--- src/rtl/toy_alu_issue_arb_pkg.sv ---
// rtl/toy_alu_issue_arb_pkg.sv - shared types and opcode decode for the ALU issue arbiter
package toy_alu_issue_arb_pkg;

    localparam int INST_WIDTH     = 32;
    localparam int INST_IDX_WIDTH = 4;
    localparam int REG_WIDTH      = 32;
    localparam int ADDR_WIDTH     = 32;

    // Opcode occupies the low seven bits of the instruction word.
    localparam int OPC_LSB = 0;
    localparam int OPC_W   = 7;

    localparam logic [OPC_W-1:0] OPC_JAL    = 7'b1101111;
    localparam logic [OPC_W-1:0] OPC_JALR   = 7'b1100111;
    localparam logic [OPC_W-1:0] OPC_BRANCH = 7'b1100011;

    typedef struct packed {
        logic [INST_WIDTH-1:0]     pld;
        logic [INST_IDX_WIDTH-1:0] idx;
        logic [4:0]                rd_idx;
        logic                      rd_en;
        logic [REG_WIDTH-1:0]      rs1;
        logic [REG_WIDTH-1:0]      rs2;
        logic [ADDR_WIDTH-1:0]     pc;
        logic [31:0]               imm;
    } toy_alu_req_t;

    typedef enum logic [1:0] {
        ARB_IDLE  = 2'd0,
        ARB_ISSUE = 2'd1,
        ARB_FENCE = 2'd2
    } toy_arb_state_e;

    function automatic logic is_ctrl_flow(input logic [OPC_W-1:0] opc);
        return (opc == OPC_JAL) || (opc == OPC_JALR) || (opc == OPC_BRANCH);
    endfunction

endpackage

--- src/rtl/toy_alu_issue_arb_rr_picker.sv ---
// rtl/toy_alu_issue_arb_rr_picker.sv - combinational round-robin one-hot picker
module toy_alu_issue_arb_rr_picker #(
    parameter int NUM_REQ = 2,
    parameter int PTR_W   = 1
) (
    input  logic [NUM_REQ-1:0] vld,
    input  logic [PTR_W-1:0]   ptr,
    output logic [NUM_REQ-1:0] grant,
    output logic [PTR_W-1:0]   grant_idx
);

    always_comb begin : pick
        logic             found;
        logic [PTR_W:0]   cand_ext;
        logic [PTR_W-1:0] cand;
        grant     = '0;
        grant_idx = '0;
        found     = 1'b0;
        cand_ext  = '0;
        cand      = '0;
        // Walk ptr, ptr+1, ... modulo NUM_REQ; the extra bit absorbs the wrap.
        for (int k = 0; k < NUM_REQ; k++) begin
            cand_ext = {1'b0, ptr} + (PTR_W+1)'(k);
            if (cand_ext >= (PTR_W+1)'(NUM_REQ)) begin
                cand_ext = cand_ext - (PTR_W+1)'(NUM_REQ);
            end
            cand = cand_ext[PTR_W-1:0];
            if (!found && vld[cand]) begin
                grant[cand] = 1'b1;
                grant_idx   = cand;
                found       = 1'b1;
            end
        end
    end

endmodule

--- src/rtl/toy_alu_issue_arb.sv ---
// rtl/toy_alu_issue_arb.sv - round-robin issue arbiter feeding a one-entry ALU issue register
module toy_alu_issue_arb
    import toy_alu_issue_arb_pkg::*;
#(
    parameter int NUM_REQ = 2
) (
    input  logic                       clk,
    input  logic                       rst_n,
    input  logic [NUM_REQ-1:0]         req_vld,
    output logic [NUM_REQ-1:0]         req_rdy,
    input  toy_alu_req_t [NUM_REQ-1:0] req_bundle,
    input  logic                       flush,
    output logic                       alu_vld,
    input  logic                       alu_rdy,
    output toy_alu_req_t               alu_bundle,
    input  logic                       alu_pc_release_en,
    output logic                       fence_busy
);

    localparam int PTR_W = (NUM_REQ > 1) ? $clog2(NUM_REQ) : 1;

    toy_arb_state_e   state;
    toy_arb_state_e   state_nxt;
    logic [PTR_W-1:0] ptr;
    logic [PTR_W-1:0] ptr_nxt;
    logic [NUM_REQ-1:0] grant;
    logic [PTR_W-1:0] grant_idx;
    logic             fence;
    logic             load_ok;
    logic             accept;
    logic             consumed;
    logic             release_hit;
    logic             sel_ctrl;
    toy_alu_req_t     sel_bundle;

    toy_alu_issue_arb_rr_picker #(
        .NUM_REQ (NUM_REQ),
        .PTR_W   (PTR_W)
    ) u_picker (
        .vld       (req_vld),
        .ptr       (ptr),
        .grant     (grant),
        .grant_idx (grant_idx)
    );

    // rst_n gating keeps req_rdy low for the whole reset window, not just after the edge.
    assign load_ok     = rst_n & (~alu_vld | alu_rdy) & ~fence & ~flush;
    assign req_rdy     = grant & {NUM_REQ{load_ok}};
    assign accept      = |(req_vld & req_rdy);
    assign consumed    = alu_vld & alu_rdy;
    assign release_hit = (state == ARB_FENCE) & alu_pc_release_en & consumed;
    assign sel_bundle  = req_bundle[grant_idx];
    assign sel_ctrl    = is_ctrl_flow(sel_bundle.pld[OPC_LSB +: OPC_W]);
    assign ptr_nxt     = (grant_idx == PTR_W'(NUM_REQ-1)) ? '0 : grant_idx + PTR_W'(1);

    always_ff @(posedge clk or negedge rst_n) begin
        if (!rst_n) begin
            state <= ARB_IDLE;
        end else begin
            state <= state_nxt;
        end
    end

    always_comb begin
        state_nxt = state;
        if (flush) begin
            state_nxt = ARB_IDLE;
        end else begin
            case (state)
                ARB_IDLE: begin
                    if (accept) state_nxt = sel_ctrl ? ARB_FENCE : ARB_ISSUE;
                end
                ARB_ISSUE: begin
                    if (accept)        state_nxt = sel_ctrl ? ARB_FENCE : ARB_ISSUE;
                    else if (consumed) state_nxt = ARB_IDLE;
                end
                ARB_FENCE: begin
                    if (release_hit) state_nxt = ARB_IDLE;
                end
                default: state_nxt = ARB_IDLE;
            endcase
        end
    end

    always_comb begin
        fence      = (state == ARB_FENCE);
        fence_busy = fence;
    end

    // Bundle only changes on accept, which load_ok forbids while valid and unconsumed.
    always_ff @(posedge clk or negedge rst_n) begin
        if (!rst_n) begin
            alu_vld    <= 1'b0;
            alu_bundle <= '0;
            ptr        <= '0;
        end else if (flush) begin
            alu_vld <= 1'b0;
        end else if (accept) begin
            alu_vld    <= 1'b1;
            alu_bundle <= sel_bundle;
            ptr        <= ptr_nxt;
        end else if (consumed) begin
            alu_vld <= 1'b0;
        end
    end

`ifdef TOY_SIM
    release_only_in_fence: assert property (
        @(posedge clk) disable iff (!rst_n) alu_pc_release_en |-> (state == ARB_FENCE)
    );
`endif

endmodule
--- config.mk ---
export PLATFORM = asap7
export DESIGN_NAME = toy_alu_issue_arb
export DESIGN_NICKNAME = d
export VERILOG_FILES = /design/src/rtl/toy_alu_issue_arb_pkg.sv /design/src/rtl/toy_alu_issue_arb_rr_picker.sv /design/src/rtl/toy_alu_issue_arb.sv
export SDC_FILE = /design/constraint.sdc
export NUM_CORES = 1
export LEC_CHECK = 0
export ABC_AREA = 1
export BUFFER_PORTS_ARGS = -buffer_cell BUFx2_ASAP7_75t_R
export CORE_MARGIN = 1
export CORE_UTILIZATION = 45
export CORNER = BC
export CTS_BUF_LIST = BUFx2_ASAP7_75t_R
export DETAILED_ROUTE_END_ITERATION = 6
export PLACE_DENSITY = 0.77
export SLEW_MARGIN = 5
export SYNTH_ARGS = -nofsm -noshare
export SYNTH_HDL_FRONTEND = slang
export SYNTH_SLANG_ARGS = --single-unit
--- constraint.sdc ---
# times in ps, capacitances in fF
create_clock -name clk -period 210 [get_ports clk]
set_input_delay 42 -clock clk [delete_from_list [all_inputs] [get_ports clk]]
set_output_delay 42 -clock clk [all_outputs]
set_load 1 [all_outputs]
### After elaboration in Yosys (flattened, before gate mapping)

Cells that the tools add are included.

* flip-flop bits (word level): 174
* bits of input ports: 347
* word-level logic and storage cells: 82

* add/sub/neg operators: 4
* $lt $le $gt $ge: 7
* equality and inequality tests: 8
* mux-type cells: 28
* bitwise operators: 13
* reduce and logical (&&, ||, !) cells: 11

Operators with widths (number)
* $mux 170: 2
* $eq 7x7->1 const B: 3
* $mux 2: 8
* $mux 1: 15
* $and 1x1->1: 6
* $lt 1x2->1 const B: 3
* $pmux 2 s3: 1
* $and 2x2->2: 2
* $ne 4x4->1 const B: 1
* $logic_and 1x1->1: 3
* $ne 3x2->1 const B: 1
* $ne 3x3->1 const B: 1
* $not 1->1: 3
* $reduce_and 3->1: 1
* $reduce_bool 3->1: 1
* $add 1x1->2 const B: 1
* $demux 1 s1: 2
* $eq 2x1->1 const B: 1
* $eq 2x2->1 const B: 1
* $ge 1x1->1 const B: 2
* $ge 1x2->1 const B: 1
* $ge 2x2->1 const B: 1
* $logic_not 2->1: 1
* $logic_or 1x1->1: 2
* other kinds (7): 8

### Logic depth before layout (Yosys ltp)

Gate-level depths: netlist (run 1).

* word-level depth: 17
* mapped depth: 9

### Hierarchy

A second synthesis (run 1) with hierarchy kept.

* cell total of the unflattened synthesis: 1153
* area, all modules: 147.054 µm²

By module, submodules not included
* toy_alu_issue_arb: instances 1, cells each 1147, area an instance 146.573 µm²
* toy_alu_issue_arb_rr_picker: instances 1, cells each 6, area an instance 0.481 µm²

### Worst setup path after synthesis (run 1)

Ideal clock, no wire load.

* path kind: reg-to-reg
* start point: reg ptr
* end point: reg state[1]
* arrival time: 169.5 ps
* data required time: 195.0 ps
* path slack: 25.4 ps
* stages on the path, launching flop included: 10
* period minus slack after synthesis: 184.6 ps
* cell sequence: DFFASRHQNx1 > NAND2x2 > BUFx3 > BUFx3 > NAND3x1 > NAND2x1 > NAND2x1 > NOR2x1 > NAND2x1 > OAI21x1

* longest elaborated chain between the ends: 17

RTL lines
* from (decl): line toy_alu_issue_arb.sv:24 `logic [PTR_W-1:0] ptr;`
* from (signal assigned): line toy_alu_issue_arb.sv:101 `ptr <= ptr_nxt;`
* $ge 1x2->1 / $sub 1x1->1 (equally long branches): line toy_alu_issue_arb_rr_picker.sv:24, toy_alu_issue_arb_rr_picker.sv:25
* $mux 1: line toy_alu_issue_arb_rr_picker.sv:24 `if (cand_ext >= (PTR_W+1)'(NUM_REQ)) begin`
* $mux 1 (implied by the code) (2 in series): line toy_alu_issue_arb_rr_picker.sv:28 `if (!found && vld[cand]) begin`
* $mux 1: line toy_alu_issue_arb_rr_picker.sv:28
* $logic_not 1->1: line toy_alu_issue_arb_rr_picker.sv:28
* $logic_and 1x1->1: line toy_alu_issue_arb_rr_picker.sv:28
* $mux 1: line toy_alu_issue_arb_rr_picker.sv:28
* $mux 170 (implied by the code) (2 in series): line toy_alu_issue_arb.sv:52 `assign sel_bundle = req_bundle[grant_idx];`
* $eq 7x7->1: line toy_alu_issue_arb_pkg.sv:35 `return (opc == OPC_JAL) || (opc == OPC_JALR) || (opc == OPC_BRANCH);`
* $logic_or 1x1->1 (2 in series): line toy_alu_issue_arb_pkg.sv:35
* $mux 2: line toy_alu_issue_arb.sv:71, toy_alu_issue_arb.sv:74
* $mux 2, on equally long branches: line toy_alu_issue_arb.sv:74, toy_alu_issue_arb.sv:71
* $pmux 2 s3: line toy_alu_issue_arb.sv:69 `case (state)`
* $mux 2: line toy_alu_issue_arb.sv:66 `if (flush) begin`
* to (signal assigned): line toy_alu_issue_arb.sv:60 `state <= state_nxt;`
* to (decl): line toy_alu_issue_arb.sv:22 `toy_arb_state_e state;`

Several ways; a longest one is shown, not always the timed one. The select of a mux whose other input is x is not followed.
A chain may end at the register's enable or synchronous reset.

### Worst setup path in the final report (run 1)

* start point: reg state[0]
* end point: out req_rdy[0]

* longest elaborated chain between the ends: 5

RTL lines
* $eq 2x2->1: line toy_alu_issue_arb.sv:86 `fence = (state == ARB_FENCE);`
* $not 1->1: line toy_alu_issue_arb.sv:47 `assign load_ok = rst_n & (~alu_vld | alu_rdy) & ~fence & ~flush;`
* $and 1x1->1 (2 in series): line toy_alu_issue_arb.sv:47
* $and 2x2->2: line toy_alu_issue_arb.sv:48 `assign req_rdy = grant & {NUM_REQ{load_ok}};`
* to (decl): line toy_alu_issue_arb.sv:10 `output logic [NUM_REQ-1:0] req_rdy,`

Every way passes these cells.

==> results of run 1 <==
worst max-delay path by stage:
| stage | to | depth (start not counted) | startpoint |
|---|---|---|---|
| floorplan | state[1] | 9 | ptr |
| global route | req_rdy[0] | 5 | state[0] |
| CTS | req_rdy[0] | 5 | state[0] |
| finish | req_rdy[0] | 5 | state[0] |
| detailed placement | alu_bundle[102] | 8 | req_vld[0] |
| global placement | alu_bundle[94] | 8 | req_vld[0] |
logic make-up after synthesis:
family | count (synthesis) | synth area share [%]
flops | 174 | 44.8
simple gates | 375 | 22.9
buf+inv | 284 | 11.1
other cells | 1 | 0.0297
compound gates | 351 | 21.2
cells in the final DEF, fill, tap and decap left out, types with 3 or more instances in the layout:
cell         Yosys  final
BUFx2           65    698
AO21x1         337    337
INVx1          189    188
DFFASRHQNx1    174    174
TIEHIx1          1    174
AND3x1         165    165
NOR2x2           1    107
NOR2x1         177     71
BUFx12f          0     59
BUFx6f          12     42
NAND2x1         18     18
BUFx3           14     17
NAND3x1          9      9
OAI21x1          8      8
BUFx4f           3      6
INVx2            1      5
INVx5            0      5
BUFx4            0      5
INVx3            0      3
AOI21x1          3      3
sequential cells by signal (all words and copies together), names as in the netlist:
| name | count |
|---|---|
| state | 2 |
| alu_vld | 1 |
| ptr | 1 |
| alu_bundle | 170 |
power by group through the flow:
stage	combinational, mW	clock [mW]	sequential [mW]
2_1_floorplan	1.05	0	1.66
3_3_place_gp	1.66	0	1.69
3_5_place_dp	1.67	0	1.69
4_1_cts	1.75	0.629	1.66
5_1_grt	2.15	0.664	1.75
6_report	2.07	0.629	1.73
synth_stat cells (all sizes together):
master,n,area share (%)
AND2,2,0.12
AND3,165,9.8
AO21,337,20
AOI21,3,0.24
AOI211,1,0.12
AOI22,1,0.099
BUF,94,5.5
DFFASRHQN,174,45
INV,190,5.7
NAND2,20,1.3
NAND3,9,0.98
NOR2,178,11
NOR3,1,0.11
OA21,1,0.069
OAI21,8,0.63
TIEHI,1,0.030
routing by layer:
layer / vias to the layer above / wire length (um) / track usage (%)
M7: - / 0 / 0
M6: 0 / 1 / 0
M5: 2 / 301 / 5.24
M4: 295 / 861 / 7.09
M3: 1485 / 2340 / 24.4
M2: 7631 / 1520 / 27.2
M1: 5454 / - / -
worst max-delay path: stages, from the launching register on:
cell         delay, ps
DFFASRHQNx1         52
INVx2               12
NOR2x2              10
NOR3x1              14
AND3x1              24
BUFx3               15
final cells by class:
| type | count | share of cell area (%) |
|---|---|---|
| Timing Repair Buffer | 812 | 32.0 |
| Sequential cell | 174 | 28.1 |
| Clock inverter | 13 | 0.553 |
| Tie cell | 174 | 3.25 |
| Tap cell | 132 | 1.64 |
| Inverter | 190 | 3.56 |
| Multi-Input combinational cell | 726 | 30.3 |
| Clock buffer | 18 | 0.559 |
per-stage QoR:
stage          TNS (ps)  cell area, sq um  cells  hold slack [ps]
2_1_floorplan         0               155   1358             25.1
3_3_place_gp          0               194   1956             48.0
3_5_place_dp          0               194   1956             47.8
4_1_cts           -53.6               208   2130            0.111
5_1_grt           -2556               235   2239            -6.98
6_report          -1328               235   2239            0.185
what timing repair did:
item / CTS / global route
hold buffers: 137 / 27
setup buffers: 6 / 28
hold endpoints to repair: 137 / 27
pin swaps: 3 / 12
gates resized for setup: 14 / 312
endpoints found under the setup margin: 2 / 168
gates cloned: 0 / 55
==> run metrics, run 1 <==
setup ws final=-22.8 ps; max-cap viol count=0; Synth warnings=1; final hold vios=0; logic gate share of total power=between 40% and 50%; Antenna diodes=0; die width=20.1 um; crit-path max FO=3; multi-input logic area=just over 70 sq um; failing checks=max-slew violations, negative setup slack; FP Rows=66; post-synthesis sequential area ratio=about 45%; number of fill cells=1,452; final number of max-transition violations=48; Pleak=129 nW; crit path launch type=register; initial DRC count=roughly 330; PwrDens=approximately 19,000 nW/um^2; unrepaired setup endpoints after global routing=true; Tot Pwr=4.43 mW; Worst R2R End=alu_bundle[76]; Reg area=~66 sq um; clock root buffer=BUFx2; worst vdd ir=5430 uV; ANT nets after route=0; clock share of power=between 10% and 20%; DP HPWL=3.28 mm; flop2flop setup slack=-19 ps; Vias/cell=6.64; GRT Util Overall=12.9%; CTS max path bufs=2; Slew @ Worst Pin=roughly 390 ps; Die Height=around 20 um; vias=14,900; Setup CP Type=register to primary output; CTS Sinks=approximately 170; Sw Pwr=1.65 mW; status=finished, violations left; vias in the first global route=13,200; Synth Register Bits=174; Worst Path Required=168 ps; Area growth syn-to-layout=59.2%; Die Area=~400 sq um; Setup WS pre-CTS=~1.1 ps; CTS tree=done; Reg power frac=39.1%; WP data arrival=191 ps; Reg2Reg Depth=11; post-layout min period=about 230 ps; min-delay worst type=input port to asynchronous set/reset pin; largest net degree at the start of global routing=116; Core Box Area=321 sq um; final WL=5.03 mm; switching portion of total power=37.2%; Critical R2R Launch=ptr; first-pass iteration count of the detailed router=4; number of remaining DRC errors=0; initial core utilization=~46%; synthesized cell area=~150 sq um; count of cell types in the netlist=22; Int Pwr=2.78 mW; nets@finish=2,442; Slew headroom=-21.1%; total grt overflow=0; post-layout util=73.0%; Final Cycle Share=111%; Clock Latency Late Sink=64 ps; htree depth=4; clk_skew=around 6.3 ps; I/O Buffers=520; fmax=roughly 4.3 GHz; Crit. End Element=primary output; DR WL/cell=2.24 um; # IOs=521; final setup violating endpoints=163; GP Congestion=0.600; Clock transition at path regs=approximately 35 ps; Synth Area per Inst=0.124 sq um; cts bufs inserted=17; cell count after synthesis=between 1,000 and 1,500; share of layout cells above drive strength 1=around 45%; first-pass GRT wire length=6.73 mm
No activity file was read; power rests on OpenSTA's default activity.
==> run 2: changes to the inputs <==
TNS_END_PERCENT = 20   (was default)
==> run 2 against run 1 <==
Against the previous run:
- the run ends with negative setup slack unresolved
- wire length is 8.2% lower
- sequential share of layout area up 2.4 points
- clock skew fell by 0.78 ps
- die area did not move
- first-iteration DRC count decreased by 5.7%
- final cell count fell by 2.5%
- flip-flop and latch count unchanged
- worst setup slack better by 1.4 ps
- critical path depth unchanged
- largest cell class is now flip-flops and latches
- largest power group unchanged
==> run metrics, run 2 (synthesis gave the netlist of run 1 again) <==
status=finished, violations left; failing checks=negative setup slack; nets@finish=2,387; Clock Latency Late Sink=63 ps; most common cell after layout, fill and taps aside=BUFx2; CTS max path bufs=2; initial DRC count=314; setup ws final=-21.5 ps; most frequent cells in the layout=699 x BUFx2, 337 x AO21x1, 188 x INVx1, 175 x NOR2x1; clk_skew=5.52 ps; worst vdd ir=5510 uV; GRT Util Overall=12.9%; Clock transition at path regs=34 ps; DR WL/cell=2.11 um; total grt overflow=0; PwrDens=19,100 nW/um^2; WP data arrival=189 ps; # IOs=521; Setup CP Type=register to primary output; die width=between 20 and 25 um; FP Rows=66; setup TNS=-307 ps; share of layout cells above drive strength 1=38.9%; max-cap viol count=0; top sig layer=M5; final number of max-transition violations=0; largest net degree at the start of global routing=116; Vias/cell=6.52; ANT nets after route=0; max reg flops=170; M3 routed WL=2.09 mm; M2 Wirelength=1.43 mm; crit path launch type=register; Slew headroom=32.4%; CTS tree=done; clock root buffer=BUFx2; number of remaining DRC errors=0; DP HPWL=3.28 mm; final setup violating endpoints=93; Worst Path Required=168 ps; biggest regs=alu_bundle (170), state (2); crit-path max FO=3; Pleak=110 nW; first-pass iteration count of the detailed router=4; Antenna diodes=0; unrepaired setup endpoints after global routing=true; Setup WS pre-CTS=1.08 ps; initial core utilization=45.8%; fmax=4.32 GHz; vias=14,200; DR WL M4=799 um; Die Area=404 sq um; Top reg by flops=alu_bundle; cts bufs inserted=17; GP Congestion=around 0.6; Area growth syn-to-layout=46.9%; htree depth=4; Crit. End Element=primary output; final hold vios=0; vias in the first global route=between 10,000 and 15,000; first-pass GRT wire length=6.73 mm; I/O Buffers=520; post-layout min period=231 ps; final WL=4.62 mm; min-delay worst type=input port to asynchronous set/reset pin; Final Cycle Share=110%; Core Box Area=321 sq um; Slew @ Worst Pin=216 ps; CTS Sinks=174; Die Height=20.1 um
-- run 2: cell count changes in the layout (fill, tap and decap cells not counted) --
cell     change
BUFx12f     -35
BUFx2        +1
BUFx3        +3
BUFx4        -4
BUFx4f       -2
BUFx6f      -18
NOR2x1     +104
NOR2x2     -104
-- run 2: stage by stage --
step	area, sq um	total power [mW]	hold slack, ps	utilization, %	instances
detailed placement	194	3.36	47.8	60.4	1956
global route	216	4.27	-0.0331	67.3	2184
CTS	208	4.04	0.111	64.6	2130
floorplan	155	2.72	25.1	-	1358
finish	216	4.14	3.82	67.3	2184
global placement	194	3.34	48.0	60.4	1956
-- run 2: metal layers --
| layer | global-route usage, % | up-vias |
|---|---|---|
| M5 | 5.24 | 0 |
| M2 | 27.2 | 7284 |
| M6 | 0 | 0 |
| M4 | 7.09 | 274 |
| M3 | 24.4 | 1330 |
| M1 | - | 5344 |
| M7 | 0 | - |
-- run 2: path summary, 6_finish.rpt --
kind                                 startpoint              end  slack [ps]  depth (start not counted)
worst max-delay path                   state[0]       req_rdy[0]         -21                          5
worst min register to register  alu_bundle[142]  alu_bundle[142]          49                          2
min in group clk                req_bundle[155]  alu_bundle[155]           7                          3
worst min-delay path                      rst_n   alu_bundle[93]           4                          2
worst max register to register              ptr    alu_bundle[2]          -7                          7
max in group asynchronous                 rst_n   alu_bundle[44]         101                          3
-- run 2: timing repair --
| item | 4_1_cts | 5_1_grt |
|---|---|---|
| hold buffers | 137 | 27 |
| hold endpoints to repair | 137 | 27 |
| endpoints found under the setup margin | 2 | 168 |
| resized for setup | 14 | 69 |
| cloned | 0 | 17 |
| setup buffers | 6 | 10 |
| pin swaps | 3 | 7 |
-- run 2: cell type report --
cell class	instances	area (sq um)
timing repair buffer	757	63.0
sequential	174	66.0
multi-input combinational	726	65.0
clock inverter	13	1.30
tap	132	3.85
tie	174	7.61
clock buffer	18	1.31
inverter	190	8.35
fill	1612	105
-- run 2: power breakdown --
part,internal [mW],switching (mW)
clock,0.158,0.462
combinational,1.03,0.821
sequential,1.43,0.231
total,2.62,1.51
-- run 2: critical path, stage by stage (launching register included) --
cell         delay [ps]
DFFASRHQNx1          51
INVx2                12
NOR2x2               10
NOR3x1               14
AND3x1               23
BUFx3                15
==> run 3: changes to the inputs <==
==> constraint.sdc (replaced) <==
# times in ps, capacitances in fF
create_clock -name clk -period 210 [get_ports clk]
set_input_delay 21 -clock clk [delete_from_list [all_inputs] [get_ports clk]]
set_output_delay 21 -clock clk [all_outputs]
set_load 1 [all_outputs]
==> run 3 against run 2 <==
Against the previous run:
- first-iteration DRC count grew 71%
- the flow still finishes with violations (negative setup slack)
- cell area up 19%
- maximum frequency decreased by 5.2%
- clock skew grew 1.9 ps
- final cell count rose by 27%
- total power rose by 8.4%
- combinational power grew 17%
- count of clock-buffer cells in the layout is the same
- critical path depth up 3
- critical path type is now register to register
- worst hold slack got worse by 0.77 ps
==> run metrics, run 3 (synthesis gave the netlist of run 1 again) <==
initial DRC count=~540; WP data arrival=roughly 310 ps; GP Congestion=0.596; DP HPWL=3.24 mm; CTS Sinks=174; final WL=between 6 and 7 mm; Core Box Area=321 sq um; post-layout min period=244 ps; Die Area=404 sq um; Clock transition at path regs=38 ps; cts bufs inserted=17; post-route cell area=between 200 and 300 sq um; first-pass iteration count of the detailed router=4; clk_skew=about 7.4 ps; DR WL/cell=2.30 um; Vias/cell=6.69; CTS tree=done; FP Rows=66; final setup violating endpoints=175; post-layout util=between 80% and 90%; I/O Buffers=520; status=finished, violations left; nets@finish=2,973; first-pass GRT wire length=7.65 mm; ANT nets after route=0; worst vdd ir=5820 uV; vias=18,500; crit-path max FO=55; Worst Path Required=271 ps; total grt overflow=0; min-delay worst type=input port to asynchronous set/reset pin; vias in the first global route=14,700; Slew headroom=12.6%; CP cell instances=NAND2x2 > BUFx3 > NAND2x2 > BUFx12f > BUFx3 > BUFx12f > AO21x1 > AO21x1; final hold vios=0; final number of max-transition violations=0; CP peak stage delay=55 ps; max-cap viol count=0; CTS max path bufs=2; most frequent cells in the layout=1,292 x BUFx2, 337 x AO21x1, 188 x INVx1, 176 x NOR2x1; # IOs=roughly 520; setup TNS=-3446 ps; initial core utilization=45.8%; critical path startpoint=ptr; clock root buffer=BUFx2; Die Height=about 20 um; Antenna diodes=0; Clock Latency Late Sink=65 ps; biggest regs=alu_bundle (170), state (2); Crit. End Element=register; failing checks=negative setup slack; Pleak=133 nW; CP max stage cell=DFFASRHQNx1; die width=20.1 um; Reg2Reg Depth=8; Placed Area=roughly 190 sq um; PwrDens=17,400 nW/um^2; Setup CP Type=register to register; Final Cycle Share=116%; GRT Util Overall=~15%; largest net degree at the start of global routing=around 150; Slew @ Worst Pin=280 ps; share of layout cells above drive strength 1=52.5%; unrepaired setup endpoints after global routing=true; Top reg by flops=alu_bundle; setup ws final=-34.2 ps; crit path launch type=register; number of fill cells=1,040; htree depth=4; number of remaining DRC errors=0; Area growth syn-to-layout=74.9%; placed cell count=slightly below 2,000; fmax=4.10 GHz; max reg flops=170; Final Instance Count excl. Fillers=2,771; most common cell after layout, fill and taps aside=BUFx2; Critical R2R Launch=ptr
[run 3: final cells by class]
class | count | area (sq um) | share of cell area (%)
Timing Repair Buffer | 1343 | 104 | 40.4
Tap cell | 132 | 3.85 | 1.49
Inverter | 190 | 8.43 | 3.27
Clock buffer | 18 | 1.31 | 0.510
Tie cell | 174 | 7.61 | 2.96
Clock inverter | 14 | 1.14 | 0.442
Sequential cell | 174 | 66.0 | 25.6
Multi-Input combinational cell | 726 | 65.3 | 25.3
[run 3: path summary, 6_finish.rpt]
kind / end / slack, ps
worst max-delay path: alu_bundle[164] / -34
worst min-delay path: alu_bundle[147] / 3
worst max register to register: alu_bundle[164] / -34
worst min register to register: alu_bundle[78] / 52
max in group asynchronous: alu_bundle[168] / 25
min in group clk: alu_vld / 4
[run 3: critical path, delay by kind of cell (launching register included)]
| kind | cells | cell delay [ps] |
|---|---|---|
| simple gates | 2 | 26 |
| flops | 1 | 55 |
| buf+inv | 4 | 68 |
| compound gates | 2 | 50 |
[run 3: per-layer routing]
layer  part of all wire [%]  track usage, %  up-vias  wire (um)
M4                       18            7.58      398       1130
M5                      6.6            5.86        3        420
M2                       27            30.0     9178       1690
M7                        0               0        -          0
M3                       49            29.1     2434       3130
M6                        0               0        0          0
M1                        -               -     6516          -
[run 3: where the power goes]
| group | leakage (nW) | switching, mW | internal, mW | total (mW) |
|---|---|---|---|---|
| clock network | 1.60 | 0.478 | 0.159 | 0.637 |
| logic | 111 | 0.963 | 1.21 | 2.17 |
| registers | 19.8 | 0.245 | 1.43 | 1.68 |
[run 3: repair_timing]
action                                 4_1_cts  5_1_grt
pin swaps                                    2        8
endpoints found under the hold margin      252      218
setup endpoints to repair                    4      174
setup buffers                               11        5
cloned                                       3       10
resized for setup                           29       41
hold buffers                               401      358
[run 3: per-stage QoR]
step           hold WS (ps)  power (mW)  setup WS (ps)
2_1_floorplan          4.10        2.72           25.4
5_1_grt               -1.71        4.59          -37.0
3_5_place_dp           48.5        3.35           3.11
4_1_cts               -16.3        4.17          -11.6
3_3_place_gp           48.0        3.33           9.67
6_report               3.05        4.49          -34.2
